[src/rtl/demux_select_sequencer_pkg.sv]
// Shared definitions for the demux select sequencer: debounce FSM states,
// channel sizing and the channel-advance helper.
package demux_select_sequencer_pkg;

  localparam int NUM_CHANNELS = 4;
  localparam int CH_W         = $clog2(NUM_CHANNELS);

  typedef enum logic [1:0] {
    S_RELEASED    = 2'd0,
    S_PRESS_CHK   = 2'd1,
    S_PRESSED     = 2'd2,
    S_RELEASE_CHK = 2'd3
  } deb_state_t;

  // NUM_CHANNELS is a power of two, so the natural wrap gives 3 -> 0.
  function automatic logic [CH_W-1:0] next_channel(input logic [CH_W-1:0] ch);
    return CH_W'(ch + 1'b1);
  endfunction

endpackage

[src/rtl/demux_select_sequencer_debounce_filter.sv]
// Two-flop button synchroniser plus a four-state debounce FSM; o_press is
// high for the single cycle on which a press is committed.
module debounce_filter
  import demux_select_sequencer_pkg::*;
#(
  parameter int DEBOUNCE_LIMIT = 250000
) (
  input  logic i_clk,
  input  logic i_rst_n,
  input  logic i_button,
  output logic o_press
);

  localparam int               CNT_W    = $clog2(DEBOUNCE_LIMIT);
  localparam logic [CNT_W-1:0] CNT_LAST = CNT_W'(DEBOUNCE_LIMIT - 1);

  logic [1:0]       sync_reg;
  logic             btn_s;
  deb_state_t       state_reg;
  logic [CNT_W-1:0] cnt_reg;

  always_ff @(posedge i_clk or negedge i_rst_n) begin
    if (!i_rst_n) begin
      sync_reg <= 2'b00;
    end else begin
      sync_reg <= {sync_reg[0], i_button};
    end
  end

  assign btn_s = sync_reg[1];

  // cnt counts consecutive cycles of the new level, including the entry cycle.
  always_ff @(posedge i_clk or negedge i_rst_n) begin
    if (!i_rst_n) begin
      state_reg <= S_RELEASED;
      cnt_reg   <= '0;
    end else begin
      case (state_reg)
        S_RELEASED: begin
          if (btn_s) begin
            state_reg <= S_PRESS_CHK;
            cnt_reg   <= CNT_W'(1);
          end
        end
        S_PRESS_CHK: begin
          if (!btn_s) begin
            state_reg <= S_RELEASED;
            cnt_reg   <= '0;
          end else if (cnt_reg == CNT_LAST) begin
            state_reg <= S_PRESSED;
            cnt_reg   <= '0;
          end else begin
            cnt_reg <= cnt_reg + 1'b1;
          end
        end
        S_PRESSED: begin
          if (!btn_s) begin
            state_reg <= S_RELEASE_CHK;
            cnt_reg   <= CNT_W'(1);
          end
        end
        S_RELEASE_CHK: begin
          if (btn_s) begin
            state_reg <= S_PRESSED;
            cnt_reg   <= '0;
          end else if (cnt_reg == CNT_LAST) begin
            state_reg <= S_RELEASED;
            cnt_reg   <= '0;
          end else begin
            cnt_reg <= cnt_reg + 1'b1;
          end
        end
        default: begin
          state_reg <= S_RELEASED;
          cnt_reg   <= '0;
        end
      endcase
    end
  end

  // Decoded from registers only, so the top can act on the same edge the FSM commits.
  assign o_press = (state_reg == S_PRESS_CHK) && btn_s && (cnt_reg == CNT_LAST);

endmodule

[src/rtl/demux_select_sequencer.sv]
// Drives the 1-to-4 demux: debounced button steps the selected channel, and
// the data bit blinks so only the selected output toggles.
module demux_select_sequencer
  import demux_select_sequencer_pkg::*;
#(
  parameter int DEBOUNCE_LIMIT    = 250000,
  parameter int BLINK_HALF_PERIOD = 12500000
) (
  input  logic i_clk,
  input  logic i_rst_n,
  input  logic i_button,
  input  logic i_blink_en,
  output logic o_data,
  output logic o_sel_1,
  output logic o_sel_2,
  output logic o_channel_pulse
);

  localparam int                 BLINK_W    = $clog2(BLINK_HALF_PERIOD);
  localparam logic [BLINK_W-1:0] BLINK_LAST = BLINK_W'(BLINK_HALF_PERIOD - 1);

  if (DEBOUNCE_LIMIT < 2 || BLINK_HALF_PERIOD < 2) begin : g_bad_params
    $error("demux_select_sequencer: DEBOUNCE_LIMIT and BLINK_HALF_PERIOD must be >= 2");
  end

  logic               press;
  logic [CH_W-1:0]    channel_reg;
  logic               pulse_reg;
  logic [BLINK_W-1:0] blink_cnt_reg;
  logic               data_reg;

  debounce_filter #(
    .DEBOUNCE_LIMIT(DEBOUNCE_LIMIT)
  ) u_debounce (
    .i_clk   (i_clk),
    .i_rst_n (i_rst_n),
    .i_button(i_button),
    .o_press (press)
  );

  always_ff @(posedge i_clk or negedge i_rst_n) begin
    if (!i_rst_n) begin
      channel_reg <= '0;
      pulse_reg   <= 1'b0;
    end else begin
      pulse_reg <= press;
      if (press) begin
        channel_reg <= next_channel(channel_reg);
      end
    end
  end

  // A committed press takes priority over the blink terminal count so the
  // newly selected channel always starts lit with a full half-period.
  always_ff @(posedge i_clk or negedge i_rst_n) begin
    if (!i_rst_n) begin
      blink_cnt_reg <= '0;
      data_reg      <= 1'b0;
    end else if (press || !i_blink_en) begin
      blink_cnt_reg <= '0;
      data_reg      <= 1'b1;
    end else if (blink_cnt_reg == BLINK_LAST) begin
      blink_cnt_reg <= '0;
      data_reg      <= ~data_reg;
    end else begin
      blink_cnt_reg <= blink_cnt_reg + 1'b1;
    end
  end

  assign o_data          = data_reg;
  assign o_sel_1         = channel_reg[1];
  assign o_sel_2         = channel_reg[0];
  assign o_channel_pulse = pulse_reg;

endmodule
[config.mk]
export PLATFORM = ihp-sg13g2
export DESIGN_NAME = demux_select_sequencer
export DESIGN_NICKNAME = d
export VERILOG_FILES = /design/src/rtl/demux_select_sequencer_pkg.sv /design/src/rtl/demux_select_sequencer_debounce_filter.sv /design/src/rtl/demux_select_sequencer.sv
export SDC_FILE = /design/constraint.sdc
export NUM_CORES = 1
export LEC_CHECK = 0
export BUFFER_PORTS_ARGS = -buffer_cell sg13g2_buf_4
export CAP_MARGIN = 20
export CORE_MARGIN = 17
export CORE_UTILIZATION = 44
export DETAILED_ROUTE_END_ITERATION = 12
export PLACE_DENSITY = 0.68
export RECOVER_POWER = 100
export REMOVE_ABC_BUFFERS = 1
export SLEW_MARGIN = 25
export SYNTH_ARGS = -nofsm -noshare
export SYNTH_HDL_FRONTEND = slang
export SYNTH_SLANG_ARGS = --single-unit
export TNS_END_PERCENT = 1
[constraint.sdc]
create_clock -name i_clk -period 4 [get_ports i_clk]
set_input_delay 1.2 -clock i_clk [delete_from_list [all_inputs] [get_ports i_clk]]
set_output_delay 1.2 -clock i_clk [all_outputs]
set_load 0.03 [all_outputs]
[ihp-sg13g2_excerpts/config.mk]
# Excerpt of ihp-sg13g2/config.mk
# A value set with ?= is a default, which the design's own settings replace.
export DONT_USE_CELLS += \
sg13g2_lgcp_1 \
sg13g2_sighold \
sg13g2_slgcp_1 \
sg13g2_dfrbp_2
export IO_PLACER_V ?= Metal2
export IO_PLACER_H ?= Metal3
export MIN_ROUTING_LAYER    ?= Metal2
export MAX_ROUTING_LAYER    ?= Metal5
[ihp-sg13g2_excerpts/tech.lef]
# Excerpt of ihp-sg13g2/lef/sg13g2_tech.lef
LAYER Metal1
  TYPE ROUTING ;
  DIRECTION HORIZONTAL ;
  PITCH 0.42 ;
  WIDTH 0.16 ;
END Metal1
LAYER Metal2
  TYPE ROUTING ;
  DIRECTION VERTICAL ;
  PITCH 0.48 ;
  WIDTH 0.20 ;
END Metal2
LAYER Metal3
  TYPE ROUTING ;
  DIRECTION HORIZONTAL ;
  PITCH 0.42 ;
  WIDTH 0.20 ;
END Metal3
LAYER Metal4
  TYPE ROUTING ;
  DIRECTION VERTICAL ;
  PITCH 0.48 ;
  WIDTH 0.20 ;
END Metal4
LAYER Metal5
  TYPE ROUTING ;
  DIRECTION HORIZONTAL ;
  PITCH 0.42 ;
  WIDTH 0.20 ;
END Metal5
# Excerpt of ihp-sg13g2/lef/sg13g2_stdcell.lef
SITE CoreSite
  CLASS CORE ;
  SIZE 0.48 BY 3.78 ;
END CoreSite
[ihp-sg13g2_excerpts/setRC.tcl]
# Excerpt of ihp-sg13g2/setRC.tcl
# kohm/um and pF/um, for estimates until the routed wires are extracted.
set_layer_rc -layer Metal2 -resistance 2.53519E-03 -capacitance 1.69121E-04
set_layer_rc -layer Metal3 -resistance 1.54329E-03 -capacitance 1.82832E-04
set_layer_rc -layer Metal4 -resistance 6.31424E-04 -capacitance 1.66454E-04
set_layer_rc -layer Metal5 -resistance 6.84051E-04 -capacitance 8.57431E-05
set_wire_rc -signal -resistance 2.07259E-03 -capacitance 1.73072E-04
set_wire_rc -clock -resistance 2.48603E-03 -capacitance 1.44812E-04
[ihp-sg13g2_excerpts/cells.lib]
/* Excerpt of the cell library that the flow read, with its values unchanged. Cells: for some kinds
   of gate, the type with the most instances after synthesis (run 1). It also covers part of the
   worst setup path after synthesis (run 1). Delay tables are given for some arcs of that path.
   Everything else is left out. */
/* ihp-sg13g2/lib/sg13g2_stdcell_typ_1p20V_25C.lib */
library (sg13g2_stdcell_typ_1p20V_25C) {
  delay_model : table_lookup;
  capacitive_load_unit (1,pf);
  leakage_power_unit : "1pW";
  time_unit : "1ns";
  voltage_unit : "1V";
  nom_temperature : 25;
  nom_voltage : 1.2;
  operating_conditions (sg13g2_stdcell_typ_1p20V_25C) {
    process : 1;
    temperature : 25;
    voltage : 1.2;
  }
  lu_table_template (TIMING_DELAY_7x7ds1) {
    variable_1 : input_net_transition;
    variable_2 : total_output_net_capacitance;
  }
  cell (sg13g2_buf_8) {
    area : 23.5872;
    pin (X) {
      direction : "output";
      function : "A";
      max_capacitance : 2.4;
      timing () {
        related_pin : "A";
        timing_sense : positive_unate;
        timing_type : combinational;
        cell_fall (TIMING_DELAY_7x7ds1) {
          index_1 ("0.0186, 0.0966, 0.174, 0.3294, 0.6408, 1.263, 2.5074");
          index_2 ("0.001, 0.1872, 0.312, 0.5184, 0.864, 1.44, 2.4");
          values ( \
            "0.0630408, 0.128584, 0.164302, 0.222447, 0.319423, 0.480942, 0.749679", \
            "0.100198, 0.166951, 0.202729, 0.260967, 0.357986, 0.519298, 0.787991", \
            "0.124937, 0.193854, 0.229647, 0.287936, 0.384826, 0.546217, 0.814808", \
            "0.160674, 0.234479, 0.270332, 0.328381, 0.425315, 0.58644, 0.855168", \
            "0.209615, 0.292884, 0.329405, 0.386781, 0.483137, 0.643491, 0.912004", \
            "0.270826, 0.368124, 0.405768, 0.465241, 0.5607, 0.720198, 0.98756", \
            "0.347584, 0.465706, 0.509064, 0.569767, 0.666411, 0.82741, 1.09411" \
          );
        }
      }
    }
    pin (A) {
      direction : "input";
      capacitance : 0.00856578;
    }
  }
  cell (sg13g2_dfrbpq_1) {
    area : 48.9888;
    cell_leakage_power : 510.516;
    pin (Q) {
      direction : "output";
      function : "IQ";
      max_capacitance : 0.3;
    }
    pin (CLK) {
      direction : "input";
      capacitance : 0.00276968;
    }
    pin (D) {
      direction : "input";
      capacitance : 0.00141962;
    }
    pin (RESET_B) {
      direction : "input";
      capacitance : 0.00508666;
    }
    ff (IQ,IQN) {
      clear : "RESET_B'";
      clocked_on : "CLK";
      next_state : "D";
    }
  }
  cell (sg13g2_nand3_1) {
    area : 9.072;
    pin (Y) {
      direction : "output";
      function : "!(A*B*C)";
      max_capacitance : 0.3;
      timing () {
        related_pin : "A";
        timing_sense : negative_unate;
        timing_type : combinational;
        cell_fall (TIMING_DELAY_7x7ds1) {
          index_1 ("0.0186, 0.0966, 0.174, 0.3294, 0.6408, 1.263, 2.5074");
          index_2 ("0.001, 0.0234, 0.039, 0.0648, 0.108, 0.18, 0.3");
          values ( \
            "0.0439296, 0.180243, 0.273306, 0.426913, 0.684112, 1.11264, 1.82685", \
            "0.0694206, 0.217081, 0.310674, 0.464647, 0.722055, 1.15111, 1.86538", \
            "0.0856332, 0.252329, 0.347774, 0.502035, 0.759518, 1.18809, 1.90242", \
            "0.108146, 0.311207, 0.416124, 0.575859, 0.834069, 1.2623, 1.97746", \
            "0.140848, 0.401689, 0.527262, 0.708536, 0.98259, 1.41476, 2.12781", \
            "0.187646, 0.531913, 0.692326, 0.915855, 1.23504, 1.70455, 2.43509", \
            "0.254861, 0.712685, 0.926169, 1.21319, 1.61689, 2.17871, 2.99382" \
          );
        }
      }
    }
    pin (A) {
      direction : "input";
      capacitance : 0.00287977;
    }
    pin (B) {
      direction : "input";
      capacitance : 0.00300949;
    }
    pin (C) {
      direction : "input";
      capacitance : 0.00297917;
    }
  }
  cell (sg13g2_nor2_1) {
    area : 7.2576;
    cell_leakage_power : 82.9235;
    pin (Y) {
      direction : "output";
      function : "!(A+B)";
      max_capacitance : 0.3;
      timing () {
        related_pin : "A";
        timing_sense : negative_unate;
        timing_type : combinational;
        cell_rise (TIMING_DELAY_7x7ds1) {
          index_1 ("0.0186, 0.0966, 0.174, 0.3294, 0.6408, 1.263, 2.5074");
          index_2 ("0.001, 0.0234, 0.039, 0.0648, 0.108, 0.18, 0.3");
          values ( \
            "0.0419479, 0.172917, 0.262696, 0.410879, 0.65908, 1.07259, 1.76256", \
            "0.0656106, 0.20404, 0.294121, 0.442904, 0.691418, 1.10509, 1.79543", \
            "0.078468, 0.231196, 0.322426, 0.471306, 0.720053, 1.13415, 1.82326", \
            "0.0942048, 0.278964, 0.376611, 0.528871, 0.778382, 1.19248, 1.88214", \
            "0.113173, 0.354733, 0.468592, 0.635964, 0.89528, 1.31255, 2.0027", \
            "0.138483, 0.462657, 0.607311, 0.806095, 1.09842, 1.54006, 2.23976", \
            "0.171975, 0.607649, 0.801928, 1.06065, 1.41535, 1.92632, 2.68189" \
          );
        }
      }
    }
    pin (A) {
      direction : "input";
      capacitance : 0.00304068;
    }
    pin (B) {
      direction : "input";
      capacitance : 0.00291906;
    }
  }
  cell (sg13g2_xor2_1) {
    area : 14.5152;
    cell_leakage_power : 184.817;
    pin (X) {
      direction : "output";
      function : "(A^B)";
      max_capacitance : 0.3;
    }
    pin (A) {
      direction : "input";
      capacitance : 0.00574527;
    }
    pin (B) {
      direction : "input";
      capacitance : 0.00513561;
    }
  }
}
======== Yosys cells after proc, flatten, opt, wreduce, memory -nomap -nowiden ========
Cells that the tools add are included.
storage, ports and cells
  flip-flop bits (word level) ............. 50
  input port bits ......................... 4
  output and inout port bits .............. 4
operators by class
  $add $sub $neg .......................... 3
  equal/unequal tests ..................... 9
  mux-type cells .......................... 17
  bitwise operators ....................... 1
  reduce and logical (&&, ||, !) cells .... 8
operator list
  operator               number
  $mux 18                5
  $pmux 18 s4            1
  $mux 24                2
  $add 24x1->24 const B  1
  $eq 24x24->1 const B   1
  $add 18x1->18 const B  1
  $eq 18x18->1 const B   1
  $mux 2                 6
  $pmux 2 s4             1
  $eq 2x2->1 const B     2
  $reduce_and 4->1       1
  $ne 3x1->1 const B     1
  $ne 3x3->1 const B     1
  $add 2x1->2 const B    1
  $eq 2x1->1 const B     1
  $logic_and 1x1->1      2
  $logic_not 2->1        1
  $mux 1                 2
  $ne 2x1->1 const B     1
  $ne 2x2->1 const B     1
  $reduce_and 2->1       1
  $reduce_bool 2->1      1
  $logic_not 1->1        1
  $logic_or 1x1->1       1
  $not 1->1              1

======== Depth between registers and ports, before layout ========
Gate-level depths: netlist (run 1).
  depth after elaboration ................. 5
  depth in mapped cells ................... 6
  gate-level depth less buffers ........... 5

======== Modules after synthesis ========
From an unflattened synthesis (run 1), not the netlist that was laid out.
unflattened totals
  cell total of the unflattened synthesis .. 268
  area total of the unflattened synthesis .. 4646.7 um^2
modules (own cells, without submodules)
  module                  instances  cells an instance  area each (um^2)
  demux_select_sequencer  1          147                2641.8
  debounce_filter         1          121                2004.9

======== Worst setup path before layout (run 1) ========
Ideal clock, no wire load.
  kind .................................... input port to flip-flop
  start ................................... input i_blink_en
  end ..................................... register blink_cnt_reg[20]
  setup time .............................. 0.122 ns
  data arrival time ....................... 1.494 ns
  slack ................................... 2.385 ns
  stages .................................. 3
  cells stage by stage .................... nand3_1 -> buf_8 -> nor2_1
on the way
  cells in the longest elaborated chain, start to end .. 3
ends and longest elaborated chain
  item                  RTL line                      RTL
  start, declared       demux_select_sequencer.sv:12  input logic i_blink_en,
  $logic_not 1->1       demux_select_sequencer.sv:59  end else if (press || !i_blink_en) begin
  $logic_or 1x1->1      demux_select_sequencer.sv:59
  $mux 24               demux_select_sequencer.sv:59
  end signal, assigned  demux_select_sequencer.sv:66  blink_cnt_reg <= blink_cnt_reg + 1'b1;
  end, declared         demux_select_sequencer.sv:29  logic [BLINK_W-1:0] blink_cnt_reg;
No other way between the ends.
A chain may end at the register's enable or synchronous reset.

======== Final worst setup path (run 1) ========
  start ................................... register u_debounce.cnt_reg[0]
  end ..................................... register data_reg, in the netlist o_data
on the way
  cells in the longest elaborated chain, start to end .. 4
  elaborated cells on any way between the ends .. 5
ends and longest elaborated chain
  item                                         RTL line                                      RTL
  start, declared                              demux_select_sequencer_debounce_filter.sv:20  logic [CNT_W-1:0] cnt_reg;
  start signal, assigned                       demux_select_sequencer_debounce_filter.sv:53  cnt_reg <= cnt_reg + 1'b1;
  start signal, assigned                       demux_select_sequencer_debounce_filter.sv:70  cnt_reg <= cnt_reg + 1'b1;
  $eq 18x18->1 *                               demux_select_sequencer_debounce_filter.sv:82  assign o_press = (state_reg == S_PRESS_CHK) && btn_s && (cnt_reg == CNT_LAST);
  $logic_and 1x1->1 *                          demux_select_sequencer_debounce_filter.sv:82
  $logic_or 1x1->1 *                           demux_select_sequencer.sv:59
  $mux 1 or $reduce_bool 2->1 (tied branches)  -
  end signal, assigned                         demux_select_sequencer.sv:64                  data_reg <= ~data_reg;
  end, declared                                demux_select_sequencer.sv:30                  logic data_reg;
Every way passes the cells marked *; elsewhere a longest branch is shown, timed or not.

======== Cells and area after synthesis (run 1), for the excerpt's cell types ========
instances and area
  cell type         number  total area (um^2)
  dfrbpq_1          50      2449.4
  nor2_1            40      290.3
  xor2_1            25      362.9
  nand3_1           18      163.3
  buf_8             2       47.2
  other types (20)  109     1119.5
  total             244     4432.6

======== Worst setup path after synthesis (run 1), arc by arc ========
Ideal clock, no wire load.
launch
  kind .................................... input port to flip-flop
  input arrival ........................... 1.2000 ns
arc by arc
  cell type  timing arc  transitions  input slew (ns)  output load (pF)  arc delay (ns)
  nand3_1    A->Y        rise->fall   0.0000           0.0146            0.1187
  buf_8      A->X        fall->fall   0.1450           0.0307            0.1265
  nor2_1     A->Y        fall->rise   0.0317           0.0014            0.0484
end of the path
  data arrival time ....................... 1.4936 ns
  data required time ...................... 3.8784 ns
  slack ................................... 2.3848 ns

==> results of run 1 <==
through the flow:
| stage | area, um^2 | setup slack, ps | std cells |
|---|---|---|---|
| final | 4680 | 2060 | 274 |
| after global routing | 4680 | 1770 | 274 |
| after CTS | 4720 | 2150 | 274 |
| after detailed placement | 4560 | 1900 | 259 |
| after global placement | 4560 | 1920 | 259 |
| after floorplan | 4360 | 2320 | 238 |
logic make-up after synthesis:
group	synth area share
xor+xnor	0.124
simple gates	0.251
compound gates	0.0458
flops	0.553
buf+inv	0.0221
mux	0.00409
worst reg2reg max path, stage by stage (launching register included):
cell,delay (ps)
dfrbpq_1,250
nand4_1,280
nor4_1,400
nand4_1,330
nand2_1,180
buf_1,150
buf_1,130
nand2b_1,90
area by class of cell:
| class | count | area [um^2] |
|---|---|---|
| clock inverters | 6 | 32.7 |
| fillers | 591 | 5140 |
| multi-input cells | 184 | 1870 |
| clock buffers | 9 | 131 |
| inverters | 4 | 21.8 |
| flip-flops and latches | 50 | 2450 |
| repair buffers | 21 | 167 |
worst max path at each step:
stage	start	to	slack (ps)	cells after the start
after floorplan	i_blink_en	blink_cnt_reg[10]	2320	2
after global placement	i_rst_n	blink_cnt_reg[17]	1920	4
after detailed placement	i_rst_n	blink_cnt_reg[18]	1900	4
after CTS	i_rst_n	blink_cnt_reg[20]	2150	4
after global routing	u_debounce.cnt_reg[0]	o_data	1770	7
final	u_debounce.cnt_reg[0]	o_data	2060	7
per-layer routing:
metal | vias up | share of wire
Metal3 | 16 | 0.40
Metal1 | 942 | -
Metal2 | 691 | 0.58
Metal4 | 0 | 0.015
Metal5 | - | 0
layout by cell type (no fill, tap or decap), types with 2 or more instances in the layout:
master    count
dfrbpq_1     50
nor2_1       40
xor2_1       25
buf_1        19
nand3_1      18
nand4_1      16
nand2_1      16
xnor2_1      13
o21ai_1      13
inv_1        10
buf_4        10
a21oi_1       8
nor4_1        7
and4_1        7
and2_1        7
nand2b_1      3
nor3_1        3
or2_1         2
power by group through the flow:
stage | logic, W | registers [W] | clock network (W)
2_1_floorplan | 0.0000106 | 0.000692 | 0
3_3_place_gp | 0.0000231 | 0.000693 | 0
3_5_place_dp | 0.0000235 | 0.000693 | 0
4_1_cts | 0.0000237 | 0.000684 | 0.000199
5_1_grt | 0.0000261 | 0.000684 | 0.000220
6_report | 0.0000227 | 0.000684 | 0.000191
==> flow_summary.json, run 1 <==
{
  "cts_tree": "done",
  "n_antenna_cell": 0,
  "synth_commonest_cells": "dfrbpq_1, nor2_1, xor2_1, nand3_1",
  "critPathTopFamily": "simple AND/OR/NAND/NOR gates",
  "drive_gt1_frac": 0.0438,
  "maxSlewViolCount": 0,
  "rows": 26,
  "vias": 1649,
  "ys_ff_latch": 50,
  "worst-path-buf-inv": 2,
  "finClkSkew_ps": 6.28,
  "hp-start": "u_debounce.sync_reg[0]",
  "ys_types": 25,
  "worstSetupPathType": "flip-flop to flip-flop",
  "finalPower_w": 0.000898,
  "wl_metal2_mm": 3.46,
  "maxCapViolCount": 0,
  "end_kind": "flip-flop",
  "tightestPinTransition_ps": 487,
  "synth_top_cell_area_share": 0.553,
  "ctsRootBufferMaster": "buf_4",
  "reg2reg_depth": 7,
  "drt-total-wl_mm": 5.95,
  "largest_reg_flops": 24,
  "drv_fanout": 0,
  "antenna_found_initial": 0,
  "p_int_w": 0.000773,
  "clock_latency_ps": 230,
  "switching_share": 0.139,
  "synth_warnings": 1,
  "hold_depth": 0,
  "drt_iter0_drc": 102,
  "gr-max-usage-layer": "Metal2",
  "coreArea_mm2": 0.00981,
  "cts_sinks": 50,
  "io_pins": 8,
  "io_buffers": 7,
  "r2r_setup_slack_ps": 2060,
  "hold_buffers": 0,
  "drt_first_pass_iters": 6,
  "rsz0062_at_grt": "no",
  "synth.most_common_cell": "dfrbpq_1",
  "die_area_mm2": 0.0181,
  "whs_ps": 197,
  "cpPeakStageDelay_ps": 400,
  "fmaxAchievable_ghz": 0.516,
  "yosys.area.top_type": "dfrbpq_1",
  "overflow": 0,
  "power.share.sequential": 0.762,
  "worstPathMaxFanout": 7,
  "clock_path_buffers": 2,
  "hpwlAfterDp_mm": 4.45,
  "required_ps": 4110,
  "syn-cell-area_mm2": 0.00443,
  "clk_pin_slew_ps": 50,
  "worst_path_max_delay_cell": "nor4_1",
  "fin_crit_sh": 0.484,
  "dieHeight_um": 134,
  "metal3_usage": 0.0753,
  "period_needed_ps": 1940,
  "dr_wl_metal4_um": 87,
  "grt_pass1_vias": 1700,
  "gpl.final_weighted_congestion": 0.455,
  "die_w_um": 134,
  "hold_path_end": "u_debounce.sync_reg[1]",
  "grt_max_degree": 9,
  "remaining_drc_errors": 0,
  "synthCells": 244,
  "nNetsFinal": 274,
  "wl_metal3_mm": 2.40,
  "hold_violations": 0,
  "arrival_ps": 2050,
  "grt_pass1_wl_mm": 10.0,
  "globalRoutemetal2Util": 0.132,
  "peakVddDrop_mv": 2.07,
  "cp_cell_sequence": "nand4_1 -> nor4_1 -> nand4_1 -> nand2_1 -> buf_1 -> buf_1 -> nand2b_1",
  "seq_area_frac_synth": 0.553,
  "slew_headroom": 0.806,
  "hp-class": "flip-flop to flip-flop",
  "reg2reg_from": "u_debounce.cnt_reg[0]",
  "grt_usage": 0.0503,
  "setup_tns_ps": 0,
  "fin_util": 0.477,
  "ctsResizeCount": 0,
  "nWellTaps": 0,
  "avgSynthCellArea_um2": 18.2,
  "synth_area_leaders": "dfrbpq_1, xor2_1, nor2_1",
  "avgViaCountPerCell": 6.02,
  "setup_viol": 0,
  "grtUsagemetal4": 0,
  "r2r_end": "o_data",
  "cts_setup_buffers": 0,
  "drtAntennaViolNets": 0,
  "power_density_mw_per_mm2": 192,
  "cts.htree.levels": 3,
  "p_leak_nw": 333,
  "power_frac_comb": 0.025,
  "ys.flop_type": "dfrbpq_1",
  "area_growth_syn_to_layout_pct": 5.49,
  "start_kind": "flip-flop",
  "wl_per_cell_um": 21.7,
  "p_switching_w": 0.000125,
  "status": "finished, final reports clean",
  "cts_buffers": 9,
  "start_util": 0.452,
  "clockPowerShare": 0.213
}
Power figures use the tool's default switching activity.
==> run 2, diff against run 1 <==
Clock period 4 ns to 1.8 ns, I/O delays scaled along.
==> flow_summary.json, run 2 (synthesized netlist as in run 1, its figures left out) <==
{
  "status": "finished, final reports clean",
  "n_fill_cell": 561,
  "r2r_end": "blink_cnt_reg[7]",
  "multi_input_area_mm2": 0.00188,
  "setup_tns_ps": 0,
  "cp_cell_sequence": "nand4_1 -> nor4_2 -> nand4_1 -> nand2_1 -> buf_1 -> nor2_1",
  "grt_max_degree": 9,
  "drt_first_pass_iters": 4,
  "clock_latency_ps": 240,
  "grt_pass1_wl_mm": 10.3,
  "overflow": 0,
  "clock_path_buffers": 2,
  "drive_gt1_frac": 0.0435,
  "die_w_um": 134,
  "cpPeakStageDelay_ps": 280,
  "grt_pass1_vias": 1739,
  "n_antenna_cell": 0,
  "nWellTaps": 0,
  "rsz0062_at_grt": "no",
  "rows": 26,
  "worstSetupPathType": "flip-flop to flip-flop",
  "mostFrequentLayoutCells": "dfrbpq_1, nor2_1, xor2_1",
  "regArea_mm2": 0.00245,
  "fmaxAchievable_ghz": 0.642,
  "end_kind": "flip-flop",
  "largest_reg_flops": 24,
  "gpl.final_weighted_congestion": 0.454,
  "cts_buffers": 9,
  "finalPower_w": 0.00201,
  "drt_iter0_drc": 94,
  "arrival_ps": 1670,
  "dieHeight_um": 134,
  "critPathTopFamily": "simple AND/OR/NAND/NOR gates",
  "hold_buffers": 0,
  "worst-path-buf-inv": 1,
  "hpwlAfterDp_mm": 4.39,
  "clk_pin_slew_ps": 50,
  "ctsResizeCount": 0,
  "final_common_cell": "dfrbpq_1",
  "ctsRootBufferMaster": "buf_4",
  "hp-start": "u_debounce.sync_reg[0]",
  "period_needed_ps": 1560,
  "power_density_mw_per_mm2": 427,
  "p_leak_nw": 338,
  "worst_path_max_delay_cell": "nand4_1",
  "worstPathMaxFanout": 8,
  "slew_headroom": 0.841,
  "wl_per_cell_um": 22.1,
  "vias": 1741,
  "reg2reg_from": "u_debounce.cnt_reg[0]",
  "drtAntennaViolNets": 0,
  "cts.htree.levels": 3,
  "maxSlewViolCount": 0,
  "required_ps": 1910,
  "peakVddDrop_mv": 6.75,
  "area_growth_syn_to_layout_pct": 5.98,
  "crit_top_cell": "nand4_1",
  "avgViaCountPerCell": 6.31,
  "remaining_drc_errors": 0,
  "coreArea_mm2": 0.00981,
  "io_pins": 8,
  "start_util": 0.452,
  "cts_setup_buffers": 0,
  "cts_tree": "done",
  "finClkSkew_ps": 7.89,
  "tightestPinTransition_ps": 397,
  "hold_path_end": "u_debounce.sync_reg[1]",
  "reg2reg_depth": 6,
  "antenna_found_initial": 0,
  "start_kind": "flip-flop",
  "drv_fanout": 0,
  "fin_crit_sh": 0.865,
  "die_area_mm2": 0.0181,
  "io_buffers": 7,
  "hold_violations": 0,
  "r2r_setup_slack_ps": 240,
  "drt-total-wl_mm": 6.11,
  "nNetsFinal": 276,
  "hp-class": "flip-flop to flip-flop",
  "maxCapViolCount": 0,
  "setup_viol": 0,
  "cts_sinks": 50,
  "grt_usage": 0.0511,
  "hold_depth": 0
}
## run 2: worst max-delay path by stage
stage,startpoint,end,slack (ps),cells past startpoint
2_1_floorplan,blink_cnt_reg[1],blink_cnt_reg[20],450,5
3_3_place_gp,u_debounce.cnt_reg[0],blink_cnt_reg[3],310,6
3_5_place_dp,u_debounce.cnt_reg[0],blink_cnt_reg[7],230,6
4_1_cts,u_debounce.cnt_reg[0],blink_cnt_reg[7],220,6
5_1_grt,u_debounce.cnt_reg[14],blink_cnt_reg[0],20,6
6_report,u_debounce.cnt_reg[0],blink_cnt_reg[7],240,6
## run 2: worst register-to-register path, delay by kind of cell (launching register included)
family                 cells  stage delay (ps)
buffers and inverters      1              180
flip-flops                 1              250
AND/OR/NAND/NOR            5             1010
## run 2: cell type report
class                      instances  area share
inverter                           4     0.00463
multi-input combinational        184       0.401
clock buffer                       9      0.0278
timing repair buffer              23      0.0386
clock inverter                     6     0.00695
sequential                        50       0.521
## run 2: routing by layer
| metal | routed length, um | track usage | vias to the layer above |
|---|---|---|---|
| Metal3 | 2610 | 0.0801 | 18 |
| Metal5 | 0 | 0 | - |
| Metal4 | 90 | 0 | 0 |
| Metal1 | - | - | 945 |
| Metal2 | 3410 | 0.130 | 778 |
## run 2: through the flow
| step | std cells | hold WS, ps | utilization | instance area [um^2] | setup slack, ps |
|---|---|---|---|---|---|
| floorplan | 238 | 184 | - | 4360 | 447 |
| global placement | 261 | 191 | 0.466 | 4580 | 310 |
| detailed placement | 261 | 188 | 0.466 | 4580 | 234 |
| CTS | 276 | 201 | 0.483 | 4740 | 217 |
| global route | 276 | 213 | 0.479 | 4700 | 18.4 |
| finish | 276 | 199 | 0.479 | 4700 | 243 |
## run 2: where the power goes
group,internal [W],switching [W]
logic,0.0000157,0.0000365
registers,0.00151,0.0000119
clock network,0.000194,0.000238
